[config.mk]
export PLATFORM = asap7
export DESIGN_NAME = dsa_result_streamer
export DESIGN_NICKNAME = d
export VERILOG_FILES = /design/src/rtl/dsa_result_streamer.sv
export SDC_FILE = /design/constraint.sdc
export NUM_CORES = 1
export LEC_CHECK = 0
export BUFFER_PORTS_ARGS = -buffer_cell BUFx2_ASAP7_75t_R
export CORE_MARGIN = 1.5
export CORE_UTILIZATION = 59
export CORNER = WC
export DETAILED_ROUTE_END_ITERATION = 7
export PLACE_DENSITY_LB_ADDON = 0.1
export SLEW_MARGIN = 0
export SYNTH_ARGS = -nofsm -noshare
export SYNTH_HDL_FRONTEND = slang
export SYNTH_SLANG_ARGS = --single-unit
[constraint.sdc]
# times in ps, capacitances in fF
create_clock -name clk -period 2630 [get_ports clk]
set_clock_uncertainty 10 [all_clocks]
set_input_delay 131.5 -clock clk [delete_from_list [all_inputs] [get_ports clk]]
set_output_delay 131.5 -clock clk [all_outputs]
set_load 1 [all_outputs]
[src/rtl/dsa_result_streamer.sv]
// dsa_result_streamer
//
// Drains the interpolated output image from the upper half of the shared DSA
// memory after a run and presents it as a valid/ready byte stream. A running
// 16-bit checksum and a byte counter are kept for host-side verification.
//
// Ports:
//   clk, rst            sole clock (rising edge), asynchronous active-high reset
//   start               one-cycle drain request, ignored unless idle
//   img_width_out/_height_out  output image dimensions, sampled on accepted start
//   mem_read_en/mem_addr       read strobe and address to the external memory port
//   mem_data            read data, valid exactly one cycle after mem_read_en
//   out_valid/out_data/out_last/out_ready  byte stream with handshake
//   busy                high while streaming
//   done                one-cycle pulse after the final handshake
//   checksum            sum of streamed bytes modulo 2^16
//   bytes_sent          handshakes completed in the current run
module dsa_result_streamer #(
    parameter int unsigned ADDR_WIDTH = 18,
    parameter int unsigned BASE_ADDR  = 131072
) (
    input  logic                  clk,
    input  logic                  rst,
    input  logic                  start,
    input  logic [15:0]           img_width_out,
    input  logic [15:0]           img_height_out,
    output logic                  mem_read_en,
    output logic [ADDR_WIDTH-1:0] mem_addr,
    input  logic [7:0]            mem_data,
    output logic                  out_valid,
    output logic [7:0]            out_data,
    output logic                  out_last,
    input  logic                  out_ready,
    output logic                  busy,
    output logic                  done,
    output logic [15:0]           checksum,
    output logic [31:0]           bytes_sent
);

    localparam logic [ADDR_WIDTH-1:0] BaseAddr = ADDR_WIDTH'(BASE_ADDR);

    typedef enum logic [1:0] {
        StIdle,
        StStream,
        StDone
    } state_e;

    state_e          state_q, state_d;
    logic [31:0]     total_q, total_d;
    logic [31:0]     issued_q, issued_d;
    logic            inflight_q, inflight_d;
    logic [1:0][7:0] fifo_mem_q, fifo_mem_d;
    logic            wr_ptr_q, wr_ptr_d;
    logic            rd_ptr_q, rd_ptr_d;
    logic [1:0]      fifo_count_q, fifo_count_d;
    logic [15:0]     checksum_q, checksum_d;
    logic [31:0]     bytes_sent_q, bytes_sent_d;

    logic            pop;
    logic [2:0]      occupancy;
    logic [31:0]     dims_product;

    assign dims_product = 32'(img_width_out) * 32'(img_height_out);

    // Stream side: the FIFO head is the byte with index bytes_sent_q.
    always_comb begin
        out_valid = (fifo_count_q != 2'd0);
        out_data  = out_valid ? fifo_mem_q[rd_ptr_q] : 8'h00;
        out_last  = out_valid && (bytes_sent_q == total_q - 32'd1);
        pop       = out_valid && out_ready;
    end

    // Read side: a same-cycle pop frees a slot, so reads keep pace with a
    // consumer that is always ready, while buffered + in-flight never exceeds 2.
    always_comb begin
        occupancy   = {1'b0, fifo_count_q} + {2'b00, inflight_q} - {2'b00, pop};
        mem_read_en = (state_q == StStream) && (issued_q < total_q) && (occupancy < 3'd2);
        mem_addr    = mem_read_en ? (BaseAddr + ADDR_WIDTH'(issued_q)) : '0;
    end

    always_comb begin
        state_d      = state_q;
        total_d      = total_q;
        issued_d     = issued_q;
        inflight_d   = mem_read_en;
        fifo_mem_d   = fifo_mem_q;
        wr_ptr_d     = wr_ptr_q;
        rd_ptr_d     = rd_ptr_q;
        fifo_count_d = fifo_count_q + {1'b0, inflight_q} - {1'b0, pop};
        checksum_d   = checksum_q;
        bytes_sent_d = bytes_sent_q;

        // Read data returns the cycle after issue and goes straight into the FIFO.
        if (inflight_q) begin
            fifo_mem_d[wr_ptr_q] = mem_data;
            wr_ptr_d             = ~wr_ptr_q;
        end

        if (pop) begin
            rd_ptr_d     = ~rd_ptr_q;
            bytes_sent_d = bytes_sent_q + 32'd1;
            checksum_d   = checksum_q + {8'h00, out_data};
        end

        if (mem_read_en) begin
            issued_d = issued_q + 32'd1;
        end

        unique case (state_q)
            StIdle: begin
                if (start) begin
                    total_d      = dims_product;
                    issued_d     = 32'd0;
                    checksum_d   = 16'd0;
                    bytes_sent_d = 32'd0;
                    // An empty image has nothing to read; report completion directly.
                    state_d      = (dims_product == 32'd0) ? StDone : StStream;
                end
            end
            StStream: begin
                if (pop && out_last) begin
                    state_d = StDone;
                end
            end
            StDone: begin
                state_d = StIdle;
            end
            default: begin
                state_d = StIdle;
            end
        endcase
    end

    always_ff @(posedge clk or posedge rst) begin
        if (rst) begin
            state_q      <= StIdle;
            total_q      <= 32'd0;
            issued_q     <= 32'd0;
            inflight_q   <= 1'b0;
            fifo_mem_q   <= '0;
            wr_ptr_q     <= 1'b0;
            rd_ptr_q     <= 1'b0;
            fifo_count_q <= 2'd0;
            checksum_q   <= 16'd0;
            bytes_sent_q <= 32'd0;
        end else begin
            state_q      <= state_d;
            total_q      <= total_d;
            issued_q     <= issued_d;
            inflight_q   <= inflight_d;
            fifo_mem_q   <= fifo_mem_d;
            wr_ptr_q     <= wr_ptr_d;
            rd_ptr_q     <= rd_ptr_d;
            fifo_count_q <= fifo_count_d;
            checksum_q   <= checksum_d;
            bytes_sent_q <= bytes_sent_d;
        end
    end

    assign busy       = (state_q == StStream);
    assign done       = (state_q == StDone);
    assign checksum   = checksum_q;
    assign bytes_sent = bytes_sent_q;

    // Returning data must always find a free slot.
    fifo_no_overflow: assert property (@(posedge clk) disable iff (rst)
        !(inflight_q && (fifo_count_q == 2'd2) && !pop));

endmodule

==> results of run 1 <==
[cell type report]
cell class | instances | area [µm²] | share of cell area (%)
repair buffers | 129 | 9.49 | 3.54
clock inverters | 11 | 1.27 | 0.474
tie cells | 135 | 5.90 | 2.21
inverters | 447 | 19.6 | 7.32
flip-flops and latches | 135 | 51.2 | 19.1
multi-input cells | 1435 | 172 | 64.2
clock buffers | 21 | 4.05 | 1.51
well taps | 150 | 4.37 | 1.63
[state kept, by name, indices dropped and copies added (netlist names)]
register and count:
bytes_sent 32, checksum 16, fifo_count_q 2, fifo_mem_q 16, inflight_q 1, issued_q 32, rd_ptr_q 1, state_q 2
total_q 32, wr_ptr_q 1
[per-layer routing]
layer / routed length, µm / vias up
M7: 0 / -
M4: 442 / 95
M2: 1880 / 9881
M6: 0 / 0
M5: 98 / 0
M1: - / 6372
M3: 2490 / 921
[worst max-delay path: stages]
cell,delay [ps]
BUFx2,66
AND2x2,56
FAx1,105
XOR2x2,72
AND2x2,35
FAx1,99
XOR2x2,65
FAx1,202
FAx1,94
INVx1,39
MAJx2,50
OA21x2,39
XNOR2x2,46
AND5x1,62
AND4x1,50
AND5x1,65
AND5x1,58
AND5x1,61
AND5x1,61
AND4x1,54
AO32x1,38
[cells in the final DEF, fill, tap and decap left out, types with 53 or more instances in the layout]
master and n:
NOR2x1 65, AO21x1 71, BUFx2 126, AND3x1 100
FAx1 192, NAND2x1 105, TIEHIx1 135, XOR2x2 64
OR3x1 53, XNOR2x2 131, INVx1 446, DFFASRHQNx1 135
AND2x2 336
[power by group]
part	total [mW]	switching [mW]	internal [mW]
Combinational	0.570	0.282	0.285
Clock	0.0480	0.0209	0.0269
Sequential	0.0688	0.0128	0.0557
[cells by family after synthesis]
logic type	share of synthesized area, %
AOI/OAI and AO/OA	11.3
other	0.0175
and+or+nand+nor	27.3
buffers and inverters	10.9
DFF	20.4
xor gates and xnor gates	12.6
adders and majority gates	17.5
[through the flow]
stage	area [µm²]	power [mW]	hold WS, ps	std cells	util, %
after global routing	268	0.719	16.1	2463	64.3
after CTS	268	0.689	23.5	2463	64.3
after global placement	262	0.635	82.3	2431	63.0
after detailed placement	262	0.641	84.4	2431	63.0
after floorplan	256	0.587	79.0	2257	-
final	268	0.686	28.7	2463	64.3
[worst max-delay path by stage]
| stage | startpoint | endpoint |
|---|---|---|
| floorplan | img_width_out[0] | state_q[1] |
| global placement | img_height_out[2] | state_q[1] |
| detailed placement | img_height_out[2] | state_q[1] |
| CTS | img_height_out[2] | state_q[1] |
| global route | img_height_out[2] | state_q[1] |
| finish | img_width_out[2] | state_q[1] |
==> results.json, run 1 <==
{
  "r2r.worst_path.cells": 18,
  "m4_usage_pct": 2.29,
  "synth_top_area_share_pct": 20.4,
  "tightest_slew_ps": 273,
  "drv_slew": 0,
  "rows": 75,
  "yosysMostFrequentCell": "INVx1",
  "power.density_mw_per_mm2": 2560,
  "fill_cells": 2356,
  "max_freq_mhz": 676,
  "grt-busiest-layer": "M2",
  "initial_utilization_pct": 60.1,
  "vias_per_cell": 7.01,
  "clk_path_buf_depth": 2,
  "cts.sinks": 135,
  "grt-ovfl-total": 0,
  "cts_hold_buffers": 0,
  "setup_ws_ps": 1150,
  "setup_viol": 0,
  "grt_use_total_pct": 10.8,
  "routed_wl_um": 4910,
  "path_class": "in -> reg",
  "synthTopCellsByCount": "447 x INVx1, 336 x AND2x2, 192 x FAx1",
  "hold_depth": 2,
  "ys_top_cells_by_area": "DFFASRHQNx1 20%, FAx1 16%, AND2x2 12%",
  "syn_inst": 2123,
  "cts_resized": 0,
  "min_from": "mem_data[2]",
  "r2r_slack_ps": 1637,
  "synthFlopType": "DFFASRHQNx1",
  "gp_congestion": 0.587,
  "synth.distinct_cells": 37,
  "clk_pin_slew_worst_paths_ps": 24,
  "dp_worst_setup_slack_ps": 1019,
  "setup_tns_ps": 0,
  "leakagePower_nw": 2690,
  "fin_crit_sh_pct": 56.3,
  "final_hold_viol_count": 0,
  "place_hpwl_um": 4030,
  "die_y_um": 23.6,
  "synthesis.area_um2": 250,
  "drt-pass1-iter-count": 4,
  "io_pins": 123,
  "async_reset_ff_share_pct": 100,
  "yosys.area.top_type": "DFFASRHQNx1",
  "peakVddDrop_v": 0.00161,
  "cp.arrival_ps": 1558,
  "crit_path_end_kind": "register",
  "rr_startpoint": "fifo_count_q[0]",
  "hold_end": "fifo_mem_q[10]",
  "cts-root-buf": "BUFx4",
  "syn_avg_cell_area_um2": 0.118,
  "grt_pass1_vias": 16200,
  "required_ps": 2708,
  "crit_path_max_fanout": 21,
  "numCtsBuffers": 17,
  "cts_setup_buffers": 0,
  "port_buffers": 122,
  "die_width_um": 23.6,
  "synth_warnings": 1,
  "wl_per_cell_um": 1.99,
  "ant_nets": 0,
  "antenna_cells": 0,
  "finalCriticalPeriod_ps": 1480,
  "use_m3_pct": 22.3,
  "cts_max_level": 4,
  "relSlewSlack_pct": 14.6,
  "maxCapViolations": 0,
  "m2_usage_pct": 26.1,
  "critPathLaunchType": "primary input",
  "timing.rr.end": "checksum[14]",
  "die_area_um2": 557,
  "min_path_type": "in -> reg",
  "drive_above_1_share_pct": 36.3,
  "clkLatencyLatePin_ps": 130,
  "ys_ff_latch": 135,
  "area_delta_synth_final_pct": 6.95,
  "rsz0062_at_grt": "no",
  "dr.first_iter.drc_count": 508,
  "route.detailed.drc": 0,
  "yosysSeqAreaShare_pct": 20.4,
  "status": "completed",
  "cts_tree": "done",
  "vias": 17300,
  "grt_start_max_net_pins": 56,
  "grt_pass1_wl_um": 8040,
  "coreArea_um2": 417,
  "fin_nets": 2536
}
Power figures use the tool's default switching activity.
==> inputs of run 2 (changes only) <==
==> constraint.sdc (replaced) <==
# times in ps, capacitances in fF
create_clock -name clk -period 1406 [get_ports clk]
set_clock_uncertainty 10 [all_clocks]
set_input_delay 70.3 -clock clk [delete_from_list [all_inputs] [get_ports clk]]
set_output_delay 70.3 -clock clk [all_outputs]
set_load 1 [all_outputs]
==> results.json, run 2 (synthesized netlist as in run 1, its figures left out) <==
{
  "status": "completed",
  "port_buffers": 122,
  "wl_per_cell_um": 1.88,
  "final_hold_viol_count": 0,
  "min_from": "out_ready",
  "coreArea_um2": 417,
  "final_util_pct": 66.7,
  "design_area_um2": 278,
  "fill_cells": 2364,
  "finalNonFillerCells": 2593,
  "final_cell_mix": "446 x INVx1, 334 x AND2x2, 237 x BUFx2, 192 x FAx1",
  "drv_slew": 0,
  "drive_above_1_share_pct": 39.7,
  "peakVddDrop_v": 0.00334,
  "rows": 75,
  "cts_max_level": 4,
  "required_ps": 1482,
  "cts_hold_buffers": 19,
  "tightest_slew_ps": 277,
  "crit_path_end_kind": "register",
  "rsz0062_at_grt": "no",
  "crit_chain": "BUFx2 > AND2x2 > FAx1 > INVx1 > FAx1 > OR3x1 > INVx1 > FAx1 > XOR2x2 > FAx1 > BUFx2 > OAI22x1 > AOI21x1 > OR4x1 > AND2x2 > XNOR2x2 > AND4x1 > AND5x1 > AND5x1 > AND5x1 > AND5x1 > AND4x1 > AO32x1",
  "drt-pass1-iter-count": 4,
  "initial_utilization_pct": 60.1,
  "grt_use_total_pct": 10.7,
  "cp.arrival_ps": 1424,
  "io_pins": 123,
  "place_area_um2": 272,
  "placed_cells": 2543,
  "finalCriticalPeriod_ps": 1348,
  "leakagePower_nw": 2850,
  "die_y_um": 23.6,
  "cp_slowest_stage_delay_ps": 212,
  "grt_pass1_wl_um": 8080,
  "clk_pin_slew_worst_paths_ps": 22,
  "cp_slowest_cell": "FAx1",
  "cts.sinks": 135,
  "grt-ovfl-total": 0,
  "antenna_cells": 0,
  "startpoint": "img_height_out[6]",
  "fin_crit_sh_pct": 95.9,
  "power.density_mw_per_mm2": 4910,
  "path_class": "in -> reg",
  "clkLatencyLatePin_ps": 128,
  "dp_worst_setup_slack_ps": -64.6,
  "place_hpwl_um": 4160,
  "clk_path_buf_depth": 2,
  "relSlewSlack_pct": 13.5,
  "crit_path_max_fanout": 10,
  "critPathLaunchType": "primary input",
  "crit_family": "simple AND/OR/NAND/NOR gates",
  "grt_pass1_vias": 16600,
  "gp_congestion": 0.582,
  "route.detailed.drc": 0,
  "setup_ws_ps": 58.2,
  "dr.first_iter.drc_count": 424,
  "cts-root-buf": "BUFx4",
  "vias_per_cell": 6.81,
  "routed_wl_um": 4870,
  "maxCapViolations": 0,
  "setup_viol": 0,
  "min_path_type": "in -> reg",
  "ant_nets": 0,
  "max_freq_mhz": 742,
  "fin_nets": 2667,
  "setup_tns_ps": 0,
  "cts_resized": 0,
  "grt_start_max_net_pins": 56,
  "cts_setup_buffers": 0,
  "area_delta_synth_final_pct": 11.0,
  "numCtsBuffers": 17,
  "cts_tree": "done",
  "final_common_cell": "INVx1",
  "die_width_um": 23.6,
  "vias": 17700,
  "die_area_um2": 557,
  "crit_buf_inv": 4,
  "rr_startpoint": "fifo_count_q[0]"
}
run 2: layout make-up:
class | instances | area [µm²] | share of cell area, %
tap | 150 | 4.37 | 1.57
tie | 135 | 5.90 | 2.12
timing repair buffer | 260 | 19.9 | 7.15
clock buffer | 22 | 4.20 | 1.51
clock inverter | 9 | 0.802 | 0.288
inverter | 447 | 19.6 | 7.05
sequential | 135 | 51.2 | 18.4
multi-input combinational | 1435 | 172 | 61.9
run 2: worst min-delay path: cells and delay by family:
family                 cells  cell delay [ps]
buffers and inverters      2               63
and+or+nand+nor            2               45
run 2: report_power, final:
group          total [mW]  switching, mW  leakage, nW  internal (mW)
sequential          0.128         0.0239          338          0.104
combinational        1.15          0.548         2410          0.600
clock              0.0872         0.0363         98.7         0.0508
run 2: layer usage:
| metal | up-vias | GRT usage, % | routed length (µm) |
|---|---|---|---|
| M7 | - | 0 | 0 |
| M6 | 0 | 0 | 1 |
| M5 | 2 | 1.83 | 87 |
| M4 | 88 | 1.92 | 472 |
| M3 | 954 | 22.2 | 2490 |
| M2 | 9997 | 26.2 | 1820 |
| M1 | 6628 | - | - |
run 2: path summary, 6_finish.rpt:
kind	to	slack [ps]	depth (start not counted)
max	state_q[1]	58	23
min	checksum[0]	20	4
max reg2reg	checksum[14]	410	18
min reg2reg	issued_q[31]	84	1
max in group asynchronous	issued_q[4]	1128	5
min in group asynchronous	checksum[1]	24	4
run 2: stage by stage:
step / hold WS [ps] / power, mW
floorplan: 75.1 / 1.10
global placement: 82.0 / 1.27
detailed placement: 84.5 / 1.29
CTS: 13.5 / 1.37
global route: 11.0 / 1.44
finish: 20.2 / 1.37
==> inputs of run 3 (changes only) <==
==> constraint.sdc (replaced) <==
# times in ps, capacitances in fF
create_clock -name clk -period 1450 [get_ports clk]
set_clock_uncertainty 10 [all_clocks]
set_input_delay 72.5 -clock clk [delete_from_list [all_inputs] [get_ports clk]]
set_output_delay 72.5 -clock clk [all_outputs]
set_load 1 [all_outputs]
==> results.json, run 3 (synthesized netlist as in run 1, its figures left out) <==
{
  "grt-ovfl-total": 0,
  "fill_cells": 2310,
  "die_area_um2": 557,
  "routed-wl-m4_um": 408,
  "final_cell_mix": "446 x INVx1, 334 x AND2x2, 192 x FAx1, 190 x BUFx2",
  "cts_tree": "done",
  "area_delta_synth_final_pct": 9.28,
  "multi_input_area_um2": 172,
  "cp_slowest_stage_delay_ps": 156,
  "crit_path_end_kind": "register",
  "final_hold_viol_count": 0,
  "tightest_slew_ps": 277,
  "grt_start_max_net_pins": 64,
  "routedLengthm2_um": 1860,
  "min_path_type": "in -> reg",
  "cts.sinks": 135,
  "antenna_cells": 0,
  "required_ps": 1524,
  "numCtsBuffers": 17,
  "wl_per_cell_um": 1.90,
  "crit_family": "adder cells",
  "crit_buf_inv": 8,
  "rows": 75,
  "crit_top_cell": "FAx1",
  "max_freq_mhz": 733,
  "die_width_um": 23.6,
  "seqCellArea_um2": 51.2,
  "dr.first_iter.drc_count": 472,
  "drive_above_1_share_pct": 38.3,
  "relSlewSlack_pct": 13.6,
  "die_y_um": 23.6,
  "fin_crit_sh_pct": 94.1,
  "power.density_mw_per_mm2": 4630,
  "maxCapViolations": 0,
  "path_class": "in -> reg",
  "dp_worst_setup_slack_ps": -41.1,
  "power.total_mw": 1.27,
  "route.detailed.drc": 0,
  "ant_nets": 0,
  "cts_resized": 0,
  "clk_pin_slew_worst_paths_ps": 23,
  "finalCriticalPeriod_ps": 1365,
  "drv_slew": 0,
  "setup_tns_ps": 0,
  "wl_m3_um": 2480,
  "vias": 17600,
  "routed_wl_um": 4820,
  "initial_utilization_pct": 60.1,
  "vias_per_cell": 6.95,
  "gp_congestion": 0.577,
  "setup_viol": 0,
  "final_common_cell": "INVx1",
  "leakagePower_nw": 2780,
  "status": "completed",
  "clk_path_buf_depth": 2,
  "crit_path_max_fanout": 6,
  "grt_pass1_vias": 16600,
  "placed_cells": 2486,
  "cp_slowest_cell": "FAx1",
  "critPathLaunchType": "primary input",
  "coreArea_um2": 417,
  "port_buffers": 122,
  "cts-root-buf": "BUFx4",
  "place_hpwl_um": 4060,
  "r2r_slack_ps": 458,
  "finalNonFillerCells": 2537,
  "grt_use_total_pct": 10.6,
  "cp.arrival_ps": 1439,
  "rsz0062_at_grt": "no",
  "clkLatencyLatePin_ps": 129,
  "cts_max_level": 4,
  "peakVddDrop_v": 0.00418,
  "fin_nets": 2610,
  "io_pins": 123,
  "grt_pass1_wl_um": 8050,
  "drt-pass1-iter-count": 4,
  "setup_ws_ps": 85.1
}
-- run 3: cell count changes in the layout (fill, tap and decap cells not counted) --
cell	before	now
BUFx2	237	190
INVx5	4	2
BUFx10	18	20
BUFx8	2	3
BUFx6f	9	2
BUFx3	13	10
BUFx5	2	1
INVx4	3	4
-- run 3: per-layer routing --
metal	share of wire, %	GRT usage, %
M6	0	0
M7	0	0
M2	39	26.1
M4	8.5	1.60
M3	51	22.1
M5	1.4	1.64
-- run 3: report_power, final --
group | internal (mW) | switching, mW
logic | 0.534 | 0.515
registers | 0.101 | 0.0230
clock network | 0.0546 | 0.0352
total | 0.690 | 0.573
-- run 3: final timing paths --
path,start,to,cells after the start
max,img_height_out[4],state_q[1],26
min,out_ready,checksum[0],4
max reg2reg,bytes_sent[0],bytes_sent[31],12
min reg2reg,issued_q[31],issued_q[31],1
max in group asynchronous,rst,total_q[16],5
min in group asynchronous,rst,checksum[9],4
-- run 3: what timing repair did --
action | in CTS | in global routing
setup buffers | 0 | 0
hold endpoints to repair | 78 | 1
hold buffers | 18 | 1
-- run 3: cell type report --
class	instances	share of cell area (%)
multi-input combinational	1435	62.9
sequential	135	18.7
timing repair buffer	203	5.53
tap	150	1.60
clock inverter	8	0.250
clock buffer	24	1.72
tie	135	2.16
inverter	447	7.16
-- run 3: tightest hold or removal path, cell delays in order --
cell and delay (ps):
BUFx2 19, BUFx2 43, NAND3x1 20, AND3x1 24
-- run 3: metrics by stage --
step                      utilization, %  instance area [µm²]  hold slack (ps)
after floorplan                        -                  257             77.3
after global placement              64.0                  267             81.7
after detailed placement            64.0                  267             85.6
after CTS                           65.7                  274             11.4
after global routing                65.7                  274             10.8
final                               65.7                  274             18.0
